### src/rtl/kamus_wb_unit.sv
// MEM/WB write-back unit: source select, load align/extend, L1D stall FSM.
// Optional 64-bit retired-instruction counter enabled by KAMUS_WB_RETIRE_CNT_EN.
module kamus_wb_unit #(
  parameter int unsigned XLEN    = 32,
  parameter int unsigned NUM_SRC = 4,
  parameter int unsigned SEL_W   = $clog2(NUM_SRC),
  parameter int unsigned OFS_W   = $clog2(XLEN / 8)
) (
  input  logic                    clk_i,
  input  logic                    rst_ni,
  input  logic                    valid_i,
  output logic                    ready_o,
  input  logic                    flush_i,
  input  logic                    regfile_wr_en_i,
  input  logic [4:0]              rd_addr_i,
  input  logic [SEL_W-1:0]        wb_mux_sel_i,
  input  logic [NUM_SRC*XLEN-1:0] src_data_i,
  input  logic [1:0]              ld_size_i,
  input  logic                    ld_unsigned_i,
  input  logic [OFS_W-1:0]        ld_offset_i,
  input  logic                    l1d_rsp_valid_i,
  input  logic [XLEN-1:0]         l1d_rd_data_i,
  output logic                    regfile_wr_en_o,
  output logic [4:0]              rd_addr_o,
  output logic [XLEN-1:0]         wb_data_o,
  output logic                    retire_o
`ifdef KAMUS_WB_RETIRE_CNT_EN
  ,
  output logic [63:0]             retire_cnt_o
`endif
);

  typedef enum logic [0:0] {StIdle, StWait} state_e;

  state_e state_q, state_d;

  logic             accept;
  logic             is_load;
  logic [XLEN-1:0]  sel_data;

  logic             commit;
  logic             latch_pend;
  logic [4:0]       c_rd;
  logic             c_wr_en;
  logic [XLEN-1:0]  c_data;

  logic [4:0]       pend_rd_q;
  logic             pend_wr_en_q;
  logic [1:0]       pend_size_q;
  logic             pend_unsigned_q;
  logic [OFS_W-1:0] pend_offset_q;

  logic             wr_en_q;
  logic [4:0]       rd_q;
  logic [XLEN-1:0]  data_q;
  logic             retire_q;

  // Shift the addressed bytes down, mask to the access size, then sign-fill.
  function automatic logic [XLEN-1:0] load_ext(input logic [XLEN-1:0]  data,
                                               input logic [1:0]       size,
                                               input logic             uns,
                                               input logic [OFS_W-1:0] ofs);
    logic [XLEN-1:0] shifted;
    logic [XLEN-1:0] mask;
    logic            sign;
    shifted = data >> {ofs, 3'b000};
    unique case (size)
      2'd0: begin
        mask = XLEN'(8'hFF);
        sign = shifted[7];
      end
      2'd1: begin
        mask = XLEN'(16'hFFFF);
        sign = shifted[15];
      end
      2'd2: begin
        mask = XLEN'(32'hFFFF_FFFF);
        sign = shifted[31];
      end
      default: begin
        mask = '1;
        sign = shifted[XLEN-1];
      end
    endcase
    load_ext = shifted & mask;
    if (!uns && sign) begin
      load_ext = load_ext | ~mask;
    end
  endfunction

  assign ready_o = (state_q == StIdle);
  assign accept  = valid_i && ready_o && !flush_i;
  assign is_load = (wb_mux_sel_i == SEL_W'(1));

  // Out-of-range selects fall through to zero.
  always_comb begin
    sel_data = '0;
    for (int unsigned k = 0; k < NUM_SRC; k++) begin
      if (wb_mux_sel_i == SEL_W'(k)) begin
        sel_data = src_data_i[k*XLEN +: XLEN];
      end
    end
  end

  always_ff @(posedge clk_i or negedge rst_ni) begin
    if (!rst_ni) begin
      state_q <= StIdle;
    end else begin
      state_q <= state_d;
    end
  end

  always_comb begin
    state_d = state_q;
    unique case (state_q)
      StIdle: if (accept && is_load && !l1d_rsp_valid_i) state_d = StWait;
      StWait: if (l1d_rsp_valid_i) state_d = StIdle;
      default: state_d = StIdle;
    endcase
  end

  always_comb begin
    commit     = 1'b0;
    latch_pend = 1'b0;
    c_rd       = rd_addr_i;
    c_wr_en    = regfile_wr_en_i;
    c_data     = sel_data;
    unique case (state_q)
      StIdle: begin
        if (accept) begin
          if (!is_load) begin
            commit = 1'b1;
          end else if (l1d_rsp_valid_i) begin
            commit = 1'b1;
            c_data = load_ext(l1d_rd_data_i, ld_size_i, ld_unsigned_i, ld_offset_i);
          end else begin
            latch_pend = 1'b1;
          end
        end
      end
      StWait: begin
        if (l1d_rsp_valid_i) begin
          commit  = 1'b1;
          c_rd    = pend_rd_q;
          c_wr_en = pend_wr_en_q;
          c_data  = load_ext(l1d_rd_data_i, pend_size_q, pend_unsigned_q, pend_offset_q);
        end
      end
      default: ;
    endcase
  end

  always_ff @(posedge clk_i or negedge rst_ni) begin
    if (!rst_ni) begin
      pend_rd_q       <= '0;
      pend_wr_en_q    <= 1'b0;
      pend_size_q     <= '0;
      pend_unsigned_q <= 1'b0;
      pend_offset_q   <= '0;
    end else if (latch_pend) begin
      pend_rd_q       <= rd_addr_i;
      pend_wr_en_q    <= regfile_wr_en_i;
      pend_size_q     <= ld_size_i;
      pend_unsigned_q <= ld_unsigned_i;
      pend_offset_q   <= ld_offset_i;
    end
  end

  // x0 is never written, but the instruction still retires.
  always_ff @(posedge clk_i or negedge rst_ni) begin
    if (!rst_ni) begin
      wr_en_q  <= 1'b0;
      rd_q     <= '0;
      data_q   <= '0;
      retire_q <= 1'b0;
    end else begin
      wr_en_q  <= commit && c_wr_en && (c_rd != 5'd0);
      retire_q <= commit;
      if (commit) begin
        rd_q   <= c_rd;
        data_q <= c_data;
      end
    end
  end

  assign regfile_wr_en_o = wr_en_q;
  assign rd_addr_o       = rd_q;
  assign wb_data_o       = data_q;
  assign retire_o        = retire_q;

`ifdef KAMUS_WB_RETIRE_CNT_EN
  logic [63:0] retire_cnt_q;

  // Updates in the same edge as the retire_o pulse it counts.
  always_ff @(posedge clk_i or negedge rst_ni) begin
    if (!rst_ni) begin
      retire_cnt_q <= '0;
    end else if (commit) begin
      retire_cnt_q <= retire_cnt_q + 64'd1;
    end
  end

  assign retire_cnt_o = retire_cnt_q;
`endif

endmodule

### config.mk
export PLATFORM = ihp-sg13g2
export DESIGN_NAME = kamus_wb_unit
export DESIGN_NICKNAME = d
export VERILOG_FILES = /design/src/rtl/kamus_wb_unit.sv
export SDC_FILE = /design/constraint.sdc
export NUM_CORES = 1
export LEC_CHECK = 0
export BUFFER_PORTS_ARGS = -buffer_cell sg13g2_buf_2
export CAP_MARGIN = 25
export CORE_MARGIN = 20
export CORE_UTILIZATION = 40
export DETAILED_ROUTE_END_ITERATION = 16
export PLACE_DENSITY = 0.68
export SLEW_MARGIN = 20
export SYNTH_ARGS = -nofsm -noshare
export SYNTH_HDL_FRONTEND = slang
export SYNTH_SLANG_ARGS = --single-unit
### constraint.sdc
create_clock -name clk_i -period 2.35 [get_ports clk_i]
set_input_delay 0.235 -clock clk_i [delete_from_list [all_inputs] [get_ports clk_i]]
set_output_delay 0.235 -clock clk_i [all_outputs]
set_load 0.005 [all_outputs]
Word-level counts from Yosys, hierarchy flattened
Index checks and enable logic that the tools add are counted.
{ "totals": {"register_bits": 51, "input_bits": 178, "output_inout_bits": 40, "wordCells": 81} }
{ "op_classes": {"eq_ne": 5, "shifts": 2, "n_mux": 41, "bitwise": 7, "n_reduce_logical": 16} }
{ "ops": {"columns": ["op", "count"], "rows": [
  ["2-to-1 mux 32 bit", 16],
  ["one-hot mux 32 bit (2 select lines)", 3],
  ["bitwise AND 32 bit", 2],
  ["NOT 32 bit", 2],
  ["OR 32 bit", 2],
  [">> shifter 32 x 5 -> 32 bit", 2],
  ["2-to-1 mux 1 bit", 16],
  ["2-to-1 mux 5 bit", 2],
  ["logical AND 1 bit", 8],
  ["one-hot mux 1 bit (2 select lines)", 4],
  ["equality test 2 x 1 -> 1 bit (second input constant)", 3],
  ["logical NOT 2 bit", 3],
  ["nonzero test 5 bit", 1],
  ["equality test 2 bit (second input constant)", 2],
  ["logical NOT 1 bit", 4],
  ["NOT 1 bit", 1]
]} }

Depth between registers and ports, before layout
Gate-level depths: netlist of the first run.
{ "logic_depth": {"depth_word": 13, "ltp_mapped": 9, "ltp_nobuf": 6} }

Worst setup path before layout of the first run
Ideal clock, no wire load.
{ "synth_timing": {"path_kind": "input to register", "start": "in wb_mux_sel_i[1]", "end": "reg data_q[16], in the netlist wb_data_o[16]", "setup_ns": 0.127, "arrival_ns": 1.065, "slack_ns": 1.159, "cell_stages": 8, "n_path_buf": 3, "path_cell_list": "buf_16 -> nand3b_1 -> or4_1 -> a21o_1 -> and3_1 -> buf_4 -> buf_8 -> a22oi_1"} }
{ "synth_via": {"elab_chain_cells": 9} }
{ "synth_rtl": {"columns": ["element", "line", "rtl"], "rows": [
  ["from (decl)", "16", "input logic [SEL_W-1:0] wb_mux_sel_i,"],
  ["logical NOT 2 bit", "99", "if (wb_mux_sel_i == SEL_W'(k)) begin"],
  ["2-to-1 mux 32 bit (4 in a row)", "99", null],
  ["2-to-1 mux 32 bit", "133", "end else if (l1d_rsp_valid_i) begin"],
  ["2-to-1 mux 32 bit", "131", "if (!is_load) begin"],
  ["2-to-1 mux 32 bit", "130", "if (accept) begin"],
  ["one-hot mux 32 bit (2 select lines)", "128", "unique case (state_q)"],
  ["to (signal assigned)", "181", "data_q <= c_data;"],
  ["to (decl)", "55", "logic [XLEN-1:0] data_q;"]
]} }
Parallel ways exist; a longest one is shown, timed or not.
A chain may end at the register's enable or synchronous reset.

Worst setup path after layout of the first run
{ "layout_timing": {"start": "reg state_q", "end": "reg data_q[26], in the netlist wb_data_o[26]"} }
{ "layout_via": {"elab_chain_cells": 5} }
{ "layout_rtl": {"columns": ["element", "line", "rtl"], "rows": [
  ["from (decl)", "35", "state_e state_q, state_d;"],
  ["from (signal assigned)", "107", "state_q <= StIdle;"],
  ["from (signal assigned)", "109", "state_q <= state_d;"],
  ["NOT 1 bit", null, null],
  ["logical AND 1 bit (2 in a row)", "92", "assign accept = valid_i && ready_o && !flush_i;"],
  ["2-to-1 mux 32 bit / 2-to-1 mux 1 bit (equally long branches)", "130", null],
  ["one-hot mux 32 bit (2 select lines) / one-hot mux 1 bit (2 select lines) (equally long branches)", "128", null]
]} }
Parallel ways exist; a longest one is shown, timed or not.

==> results of run 1 <==
==> synth_stat cells <==
library cell,number
nand3b_1,4
mux4_1,26
nor2_1,24
inv_1,32
buf_4,6
a22oi_1,41
nor2_2,2
o21ai_1,49
and2_1,8
nand4_1,3
buf_1,20
and3_1,2
buf_8,3
nor3_1,10
nand2b_1,13
buf_2,22
and4_1,1
nor2b_1,30
nor4_1,4
nand2_1,21
a21oi_1,50
nor2b_2,2
dfrbpq_1,51
nand3_1,16
a21oi_2,1
xor2_1,2
a221oi_1,17
or4_1,1
mux2_1,50
a21o_1,1
buf_16,1
or2_1,10
==> sequential cells by signal (all words and copies together) (netlist names) <==
register	cells
pend_size_q	2
pend_wr_en_q	1
pend_unsigned_q	1
state_q	1
pend_offset_q	2
regfile_wr_en_o	1
rd_addr_o	5
retire_o	1
pend_rd_q	5
wb_data_o	32
==> layout make-up <==
class	instances	area (um2)	share of cell area
multi-input cells	388	4890	0.482
flip-flops and latches	51	2500	0.246
repair buffers	270	2340	0.231
clock buffers	9	212	0.0209
inverters	32	174	0.0172
clock inverters	5	27.2	0.00268
==> stage by stage <==
stage | hold slack [ns] | cell area (um2) | utilization | setup WS, ns
after floorplan | 0.270 | 8110 | - | 1.16
after global placement | 0.272 | 9910 | 0.512 | 0.643
after detailed placement | 0.278 | 9910 | 0.512 | 0.610
after CTS | 0.240 | 10100 | 0.525 | 0.650
after global routing | 0.240 | 10100 | 0.525 | 0.479
final | 0.249 | 10100 | 0.525 | 0.611
==> routing by layer <==
metal | GRT usage | part of all wire | routed length [um]
Metal4 | 0.00229 | 0.037 | 944
Metal3 | 0.167 | 0.47 | 11900
Metal2 | 0.234 | 0.49 | 12400
Metal5 | 0 | 0.00028 | 7
==> power breakdown <==
part	switching (uW)	internal (uW)	total, uW
Sequential	72.5	1380	1450
Clock	241	289	530
Combinational	406	446	853
==> kinds of logic after synthesis <==
| kind of cell | synth area share |
|---|---|
| AND/OR/NAND/NOR | 0.166 |
| AO/OA/AOI/OAI | 0.199 |
| flip-flops | 0.308 |
| multiplexers | 0.234 |
| XOR/XNOR | 0.00358 |
| buffers and inverters | 0.0891 |
==> final timing paths <==
| check | start | to | slack (ns) |
|---|---|---|---|
| worst max-delay path | state_q | wb_data_o[26] | 0.61 |
| worst min-delay path | ld_unsigned_i | pend_unsigned_q | 0.25 |
| worst max register to register | state_q | wb_data_o[26] | 0.61 |
| worst min register to register | rd_addr_o[3] | rd_addr_o[3] | 0.29 |
| max in group asynchronous | rst_ni | pend_unsigned_q | 1.34 |
| min in group asynchronous | rst_ni | wb_data_o[30] | 0.31 |
==> layout by cell type (no fill, tap or decap) <==
cell type and instances:
nand3b_1 4, xor2_1 2, nor2b_2 2, mux4_1 26, or2_1 10, a221oi_1 17, and4_1 1, nand2b_1 13
buf_8 9, or4_1 1, and3_1 2, a21oi_1 50, dfrbpq_1 51, nor4_1 4, nand3_1 16, o21ai_1 49
nor2_1 24, a21o_1 1, nor3_1 10, nand4_1 3, and2_1 8, a21oi_2 1, nand2_1 21, buf_1 58
nor2b_1 30, nor2_2 2, inv_1 37, buf_2 212, mux2_1 50, a22oi_1 41
==> worst max-delay path, stage by stage (launching register included) <==
cell,delay (ns)
dfrbpq_1,0.25
buf_1,0.18
nor2_1,0.14
nand4_1,0.27
o21ai_1,0.43
a221oi_1,0.19
a22oi_1,0.13
==> results by group, run 1 <==
Routing
  • Drt wl/cell: 33.4 um
  • Vias per cell: 6.48
  • DRC errors left: 0
  • Pre-antenna DRT Iters: 5
  • Initial drt markers: about 330
  • Final WL: 25.2 mm
  • Routed Antenna Nets: 0
  • DR vias: 4889

STA
  • Pins over their fanout limit: 0
  • Slew margin rel.: 0.833
  • Unrepaired setup endpoints after global routing: no
  • Pins Over Slew Limit: 0
  • Fin crit period: 1.74 ns
  • Fin Clk Skew: between 0.005 and 0.006 ns
  • Fmax: 575 MHz
  • Least-Margin Pin Slew: between 0.4 and 0.5 ns
  • Tcrit/Tclk final: 0.740
  • Final Hold Viols: 0
  • Setup TNS: 0 ns
  • Final setup viols: 0

Power and ir drop
  • Static Leak: 0.629 uW
  • Largest vdd supply drop: 3.84 mV
  • Total power: ~2800 uW
  • Power density cells: 279 nW/um2

Critical path
  • R2r worst-path depth: 6
  • Worst EP required: 2.38 ns
  • Critical path type: register to register
  • CP max FO: 8
  • Worst setup SP type: register
  • Crit. End Element: register
  • Critical path arrival: 1.77 ns

Clock network
  • Clock Latency Late Sink: 0.18 ns
  • Post-CTS Setup Repair Bufs: 0
  • Clock Pin Slew Worst Setup and Hold Paths: 0.03 ns
  • Root Driver: buf_8
  • H-tree lvl count: 3
  • Buffer levels on the longest clock path: 2
  • CTS tree: done
  • CTS Buf Count: 9
  • Hold-fix buffer count after cts: 0
  • Clock Sinks: 51
  • CTS-repair resized insts: 0

Synthesis
  • Yosys reg bits: between 50 and 60
  • Register area share after synthesis: 0.308
  • Post-Synthesis Cell Area: 8110 um2
  • Dominant cell type by area after synthesis: dfrbpq_1
  • Top post-synthesis cells by area: dfrbpq_1 31%, mux4_1 12%, mux2_1 11%, a21oi_1 5.6%, a22oi_1 5.5%
  • Yosys top cell area share: 0.308
  • Synthesized net count: 701
  • Synthesis Warnings: 1
  • Cells after Synth: 523
  • Syn_area_per_cell: 15.5 um2
  • Yosys cell types: 32

Final layout
  • # diodes: 0
  • Nets: 930
  • Layout cell share with drive strength beyond 1: 0.299
  • Cell Count, Final, Fillers Out: 755
  • Final-layout fill cell count: between 1000 and 1500
  • Area grow syn2layout: 25.1%

Die
  • I/O pin count: 218
  • Die H: 182 um
  • FP Rows: 36
  • Die area: 33300 um2
  • CORE AREA: 19300 um2
  • Initial Util: 0.419
  • Tap Count: 0
  • Die width: 182 um

Placed design
  • Input/output buffers: 210
  • DP Wirelength: ~21 mm
  • Inst Count DP: approximately 740
  • Routability cong.: approximately 0.63

GRT
  • First-pass GRT wire length: between 30 and 40 mm
  • GR Overflow Total: 0
  • Largest net degree at the start of global routing: 9
  • Global Route Usage Sum: 0.0989
  • Vias in the first global route: 5060
  • Antenna violations before repair: 0

Job
  • Maxcap violations: 0

Min path
  • Worst hold path cell count: 3
  • HP Class: primary input to register

Outcome
  • Status: finished clean
No activity file was read; power rests on OpenSTA's default activity.
==> run 2: changes to the inputs <==
--- a/config.mk
+++ b/config.mk
@@ -10,7 +10,7 @@
 export CORE_MARGIN = 20
 export CORE_UTILIZATION = 40
 export DETAILED_ROUTE_END_ITERATION = 16
-export PLACE_DENSITY = 0.68
+export PLACE_DENSITY = 0.71
 export SLEW_MARGIN = 20
 export SYNTH_ARGS = -nofsm -noshare
 export SYNTH_HDL_FRONTEND = slang
==> constraint.sdc (replaced) <==
create_clock -name clk_i -period 1.5 [get_ports clk_i]
set_input_delay 0.15 -clock clk_i [delete_from_list [all_inputs] [get_ports clk_i]]
set_output_delay 0.15 -clock clk_i [all_outputs]
set_load 0.005 [all_outputs]
==> results by group, run 2 (same netlist as run 1, synthesis figures left out) <==
Clock network
  • Root Driver: buf_8
  • H-tree lvl count: 3 (unchanged)
  • Clock Sinks: 51 (unchanged)
  • Clock Pin Slew Worst Setup and Hold Paths: 0.03 ns (about the same)
  • Hold-fix buffer count after cts: 0 (unchanged)
  • CTS Buf Count: 9 (unchanged)
  • Clock Latency Late Sink: 0.17 ns (about the same)
  • Buffer levels on the longest clock path: 2 (unchanged)
  • CTS tree: done

Die
  • Die width: 182 um (unchanged)
  • Initial Util: 0.419 (unchanged)
  • I/O pin count: 218 (unchanged)
  • CORE AREA: 19300 um2 (unchanged)
  • Tap Count: 0 (unchanged)
  • FP Rows: 36 (unchanged)
  • Die H: 182 um (unchanged)
  • Die area: 33300 um2 (unchanged)

STA
  • Least-Margin Pin Slew: 0.340 ns (-0.0788 ns)
  • Pins Over Slew Limit: 0 (unchanged)
  • Fin Hold WS: 0.165 ns (-0.0843 ns)
  • Pins over their fanout limit: 0 (unchanged)
  • Slew margin rel.: 0.864 (+0.0314)
  • Final setup viols: 0 (unchanged)
  • Unrepaired setup endpoints after global routing: no
  • Final Hold Viols: 0 (unchanged)
  • Tcrit/Tclk final: 0.896 (+0.157)
  • Setup TNS: 0 ns (unchanged)
  • Fin crit period: 1.34 ns (-0.394 ns)
  • Fin Clk Skew: 0.00293 ns (-0.00233 ns)
  • Fmax: 744 MHz (+29%)

GRT
  • Vias in the first global route: 5017 (-0.85%)
  • Global Route Usage Sum: 0.0999 (+0.00106)
  • First-pass GRT wire length: 37.3 mm (+1.1%)
  • Largest net degree at the start of global routing: 9 (unchanged)
  • Antenna violations before repair: 0 (unchanged)
  • GR Overflow Total: 0 (unchanged)

Routing
  • Routed Antenna Nets: 0 (unchanged)
  • Top layer in use: Metal5
  • Final WL: 25.5 mm (+1.0%)
  • Initial drt markers: 308 (-5.2%)
  • Metal4 WL: 1.29 mm (+37%)
  • DR vias: 4928 (+0.80%)
  • Pre-antenna DRT Iters: 4 (-1)
  • Wl on Metal2: 12.6 mm (+1.9%)
  • Vias per cell: 6.43 (-0.78%)
  • Drt wl/cell: 33.2 um (-0.56%)
  • DRC errors left: 0 (unchanged)
  • WL Metal3: 11.5 mm (-3.4%)

Placed design
  • Routability cong.: 0.633 (about the same)
  • Input/output buffers: 210 (unchanged)
  • Placed cell areas: 10100 um2 (+1.8%)
  • Inst Count DP: 752 (+1.5%)
  • DP Wirelength: 21.7 mm (+1.4%)

Power and ir drop
  • Largest vdd supply drop: 15.2 mV (+300%)
  • Static Leak: 0.627 uW (-0.34%)
  • Power density cells: 432 nW/um2 (+54%)

Critical path
  • Critical Path Start: pend_offset_q[1]
  • Crit. End Element: register
  • Worst reg2reg startpoint: pend_offset_q[1]
  • Crit-path cells: mux2_1 > and3_1 > nand4_1 > and3_1 > buf_4 > a22oi_1
  • Worst EP required: 1.54 ns (-0.84 ns)
  • CP max FO: 8 (unchanged)
  • Critical path arrival: 1.39 ns (-0.38 ns)
  • Critical path's largest stage delay: 0.32 ns (-0.11 ns)
  • Critical path type: register to register
  • Slowest cell on the critical path: dfrbpq_1
  • Worst setup SP type: register
  • CP most frequent cell: and3_1

Final layout
  • Final instance area: 10300 um2 (+1.9%)
  • Area taken by multi-input logic gates: 4890 um2 (unchanged)
  • # diodes: 0 (unchanged)
  • Max reg flops: 32 (unchanged)
  • Most frequent cells in the layout: 217 x buf_2, 57 x buf_1, 50 x a21oi_1, 50 x mux2_1, 50 x dfrbpq_1
  • Nets: 942 (+1.3%)
  • Register area: 2500 um2 (about the same)
  • Commonest non-fill, non-tap cell in the layout: buf_2
  • Cell Count, Final, Fillers Out: 767 (+1.6%)
  • Area grow syn2layout: 27.5%
  • Layout cell share with drive strength beyond 1: 0.313 (+0.0136)
  • Final-layout fill cell count: 1113 (-3.6%)

Min path
  • HP Class: primary input to register
  • Worst hold start: ld_unsigned_i

Job
  • Maxcap violations: 0 (unchanged)

Outcome
  • Status: finished clean
-- run 2: cell types whose count changed in the layout (fill, tap and decap cells not counted) --
cell	delta
dfrbpq_1	-1
buf_1	-1
dfrbpq_2	+1
buf_4	+4
buf_2	+5
buf_8	+4
-- run 2: through the flow --
stage / power, uW / worst slack [ns] / util
after CTS: 4470 / 0.0358 / 0.534
after floorplan: 3080 / 0.369 / -
after global routing: 4650 / 0.0785 / 0.535
after detailed placement: 3660 / 0.0529 / 0.521
after global placement: 3610 / 0.156 / 0.521
final: 4460 / 0.155 / 0.535
-- run 2: cell type report --
class,count,share of cell area
clock buffers,9,0.0205
multi-input cells,388,0.473
inverters,32,0.0168
repair buffers,282,0.245
flip-flops and latches,51,0.242
clock inverters,5,0.00263
-- run 2: repair_timing --
item | in CTS | in global routing
setup buffers | 0 | 1
resized for setup | 0 | 1
setup endpoints to repair | 0 | 9
-- run 2: path summary, 6_finish.rpt --
check | end | slack, ns | cells past startpoint
setup / recovery | wb_data_o[16] | 0.16 | 6
hold / removal | pend_unsigned_q | 0.16 | 3
setup reg to reg | wb_data_o[16] | 0.16 | 6
hold reg to reg | rd_addr_o[2] | 0.29 | 2
max in group asynchronous | wb_data_o[14] | 0.78 | 3
min in group asynchronous | wb_data_o[22] | 0.22 | 1
-- run 2: worst max-delay path, delay by kind of cell (launching register included) --
kind | cells | cell delay, ns
compound gates | 1 | 0.10
buf+inv | 1 | 0.14
flops | 1 | 0.32
mux | 1 | 0.18
simple gates | 3 | 0.47
-- run 2: layer usage --
metal / vias to the layer above / track usage
Metal1: 2470 / -
Metal2: 2254 / 0.248
Metal3: 197 / 0.161
Metal4: 7 / 0
Metal5: - / 0
-- run 2: power breakdown --
part / internal [uW] / switching [uW]
registers: 2160 / 128
clock network: 452 / 348
logic: 732 / 636
total: 3350 / 1110
==> run 3: changes to the inputs <==
--- a/config.mk
+++ b/config.mk
@@ -7,6 +7,7 @@
 export LEC_CHECK = 0
 export BUFFER_PORTS_ARGS = -buffer_cell sg13g2_buf_2
 export CAP_MARGIN = 25
+export CORE_ASPECT_RATIO = 0.75
 export CORE_MARGIN = 20
 export CORE_UTILIZATION = 40
 export DETAILED_ROUTE_END_ITERATION = 16
==> results by group, run 3 (same netlist as run 1, synthesis figures left out) <==
STA
  • Fin crit period: 1.35 ns (+0.00369 ns)
  • Unrepaired setup endpoints after global routing: no
  • Fin Clk Skew: 0.00426 ns (+0.00133 ns)
  • Fmax: 742 MHz (-0.27%)
  • Final Hold Viols: 0 (unchanged)
  • Least-Margin Pin Slew: 0.347 ns (+0.00667 ns)
  • Setup WS post-layout: 0.152 ns (-0.00369 ns)
  • Setup TNS: 0 ns (unchanged)
  • Final setup viols: 0 (unchanged)
  • Pins Over Slew Limit: 0 (unchanged)
  • Slew margin rel.: 0.862 (-0.00266)
  • Pins over their fanout limit: 0 (unchanged)
  • Tcrit/Tclk final: 0.899 (+0.00246)

Final layout
  • Area grow syn2layout: 26.8%
  • Nets: 946 (+0.42%)
  • # diodes: 0 (unchanged)
  • Commonest non-fill, non-tap cell in the layout: buf_2
  • Most frequent cells in the layout: 218 x buf_2, 66 x buf_1, 51 x dfrbpq_1
  • Max reg flops: 32 (unchanged)
  • Layout cell share with drive strength beyond 1: 0.304 (-0.00941)

Critical path
  • Critical path arrival: 1.40 ns (about the same)
  • Worst setup SP type: register
  • Slowest cell on the critical path: dfrbpq_1
  • CP top delay family: simple AND/OR/NAND/NOR gates
  • CP max FO: 7 (-1)
  • Crit-path cells: nor2_1 > nand4_1 > o21ai_1 > buf_1 > a221oi_1 > a22oi_1
  • Critical path type: register to register
  • Worst EP required: 1.55 ns (about the same)
  • Worst Path Buf+Inv: 1 (unchanged)
  • Critical path's largest stage delay: 0.24 ns (-0.08 ns)
  • Crit. End Element: register

Clock network
  • Clock Latency Late Sink: 0.18 ns (about the same)
  • Buffer levels on the longest clock path: 2 (unchanged)
  • CTS-repair resized insts: 0 (unchanged)
  • Root Driver: buf_8
  • Hold-fix buffer count after cts: 0 (unchanged)
  • CTS Buf Count: 9 (unchanged)
  • H-tree lvl count: 3 (unchanged)
  • Clock Sinks: 51 (unchanged)
  • CTS tree: done
  • Clock Pin Slew Worst Setup and Hold Paths: 0.03 ns (about the same)
  • Post-CTS Setup Repair Bufs: 0 (unchanged)

Routing
  • Drt wl/cell: 33.1 um (-0.56%)
  • Vias per cell: 6.51 (+1.4%)
  • DR vias: 5021 (+1.9%)
  • Final WL: 25.5 mm (about the same)
  • Pre-antenna DRT Iters: 4 (unchanged)
  • Initial drt markers: 299 (-2.9%)
  • Routed Antenna Nets: 0 (unchanged)
  • DRC errors left: 0 (unchanged)

Die
  • CORE AREA: 19200 um2 (-0.51%)
  • Die area: 33400 um2 (+0.35%)
  • Die width: 204 um (+12%)
  • Tap Count: 0 (unchanged)
  • Initial Util: 0.422 (+0.00214)
  • FP Rows: 31 (-14%)
  • I/O pin count: 218 (unchanged)
  • Die H: 163 um (-10%)

Placed design
  • DP Worst Slack: 0.147 ns (+0.0938 ns)
  • Input/output buffers: 210 (unchanged)
  • Routability cong.: 0.636 (+0.54%)
  • DP Wirelength: 21.8 mm (+0.40%)

Outcome
  • Status: finished clean

Power and ir drop
  • Power density cells: 432 nW/um2 (+0.13%)
  • Total power: 4440 uW (-0.37%)
  • Static Leak: 0.619 uW (-1.3%)
  • Largest vdd supply drop: 8.35 mV (-45%)

Min path
  • HP Class: primary input to register

GRT
  • GR Overflow Total: 0 (unchanged)
  • First-pass GRT wire length: 37.8 mm (+1.1%)
  • Vias in the first global route: 5320 (+6.0%)
  • Largest net degree at the start of global routing: 9 (unchanged)
  • Antenna violations before repair: 0 (unchanged)
  • Global Route Usage Sum: 0.100 (+0.000217)

Job
  • Maxcap violations: 0 (unchanged)
run 3: power by group:
group          total (uW)  switching (uW)  internal [uW]
Clock                 817             364            452
Combinational        1350             640            714
Sequential           2270             112           2160
Total                4440            1120           3330
run 3: per-layer routing:
layer   track usage  vias to the layer above  wire (um)
Metal1            -                     2483          -
Metal2        0.233                     2342      12000
Metal3        0.172                      194      12200
Metal4      0.00311                        2       1250
Metal5            0                        -          2
run 3: worst register-to-register path: stages (launching register included):
cell and delay (ns):
dfrbpq_1 0.24, nor2_1 0.16, nand4_1 0.24, o21ai_1 0.15, buf_1 0.21, a221oi_1 0.14
a22oi_1 0.09
run 3: final timing paths:
path / from / to / slack [ns] / cells past startpoint
min: ld_unsigned_i / pend_unsigned_q / 0.17 / 3
min in group asynchronous: rst_ni / wb_data_o[19] / 0.19 / 1
min reg2reg: rd_addr_o[3] / rd_addr_o[3] / 0.30 / 2
max reg2reg: state_q / wb_data_o[26] / 0.15 / 6
max: state_q / wb_data_o[26] / 0.15 / 6
max in group asynchronous: rst_ni / wb_data_o[31] / 0.67 / 4
run 3: stage by stage:
stage                     area [um2]  std cells  utilization  hold slack (ns)
after floorplan                 8110        523            -            0.246
after global placement         10000        756        0.522            0.274
after detailed placement       10000        757        0.522            0.281
after CTS                      10300        771        0.535            0.153
after global routing           10300        771        0.535            0.162
final                          10300        771        0.535            0.167
run 3: cell type report:
cell class,count,area [um2]
clock buffers,9,212
clock inverters,5,27.2
flip-flops and latches,51,2500
inverters,32,174
repair buffers,286,2490
fillers,1114,8950
multi-input cells,388,4890
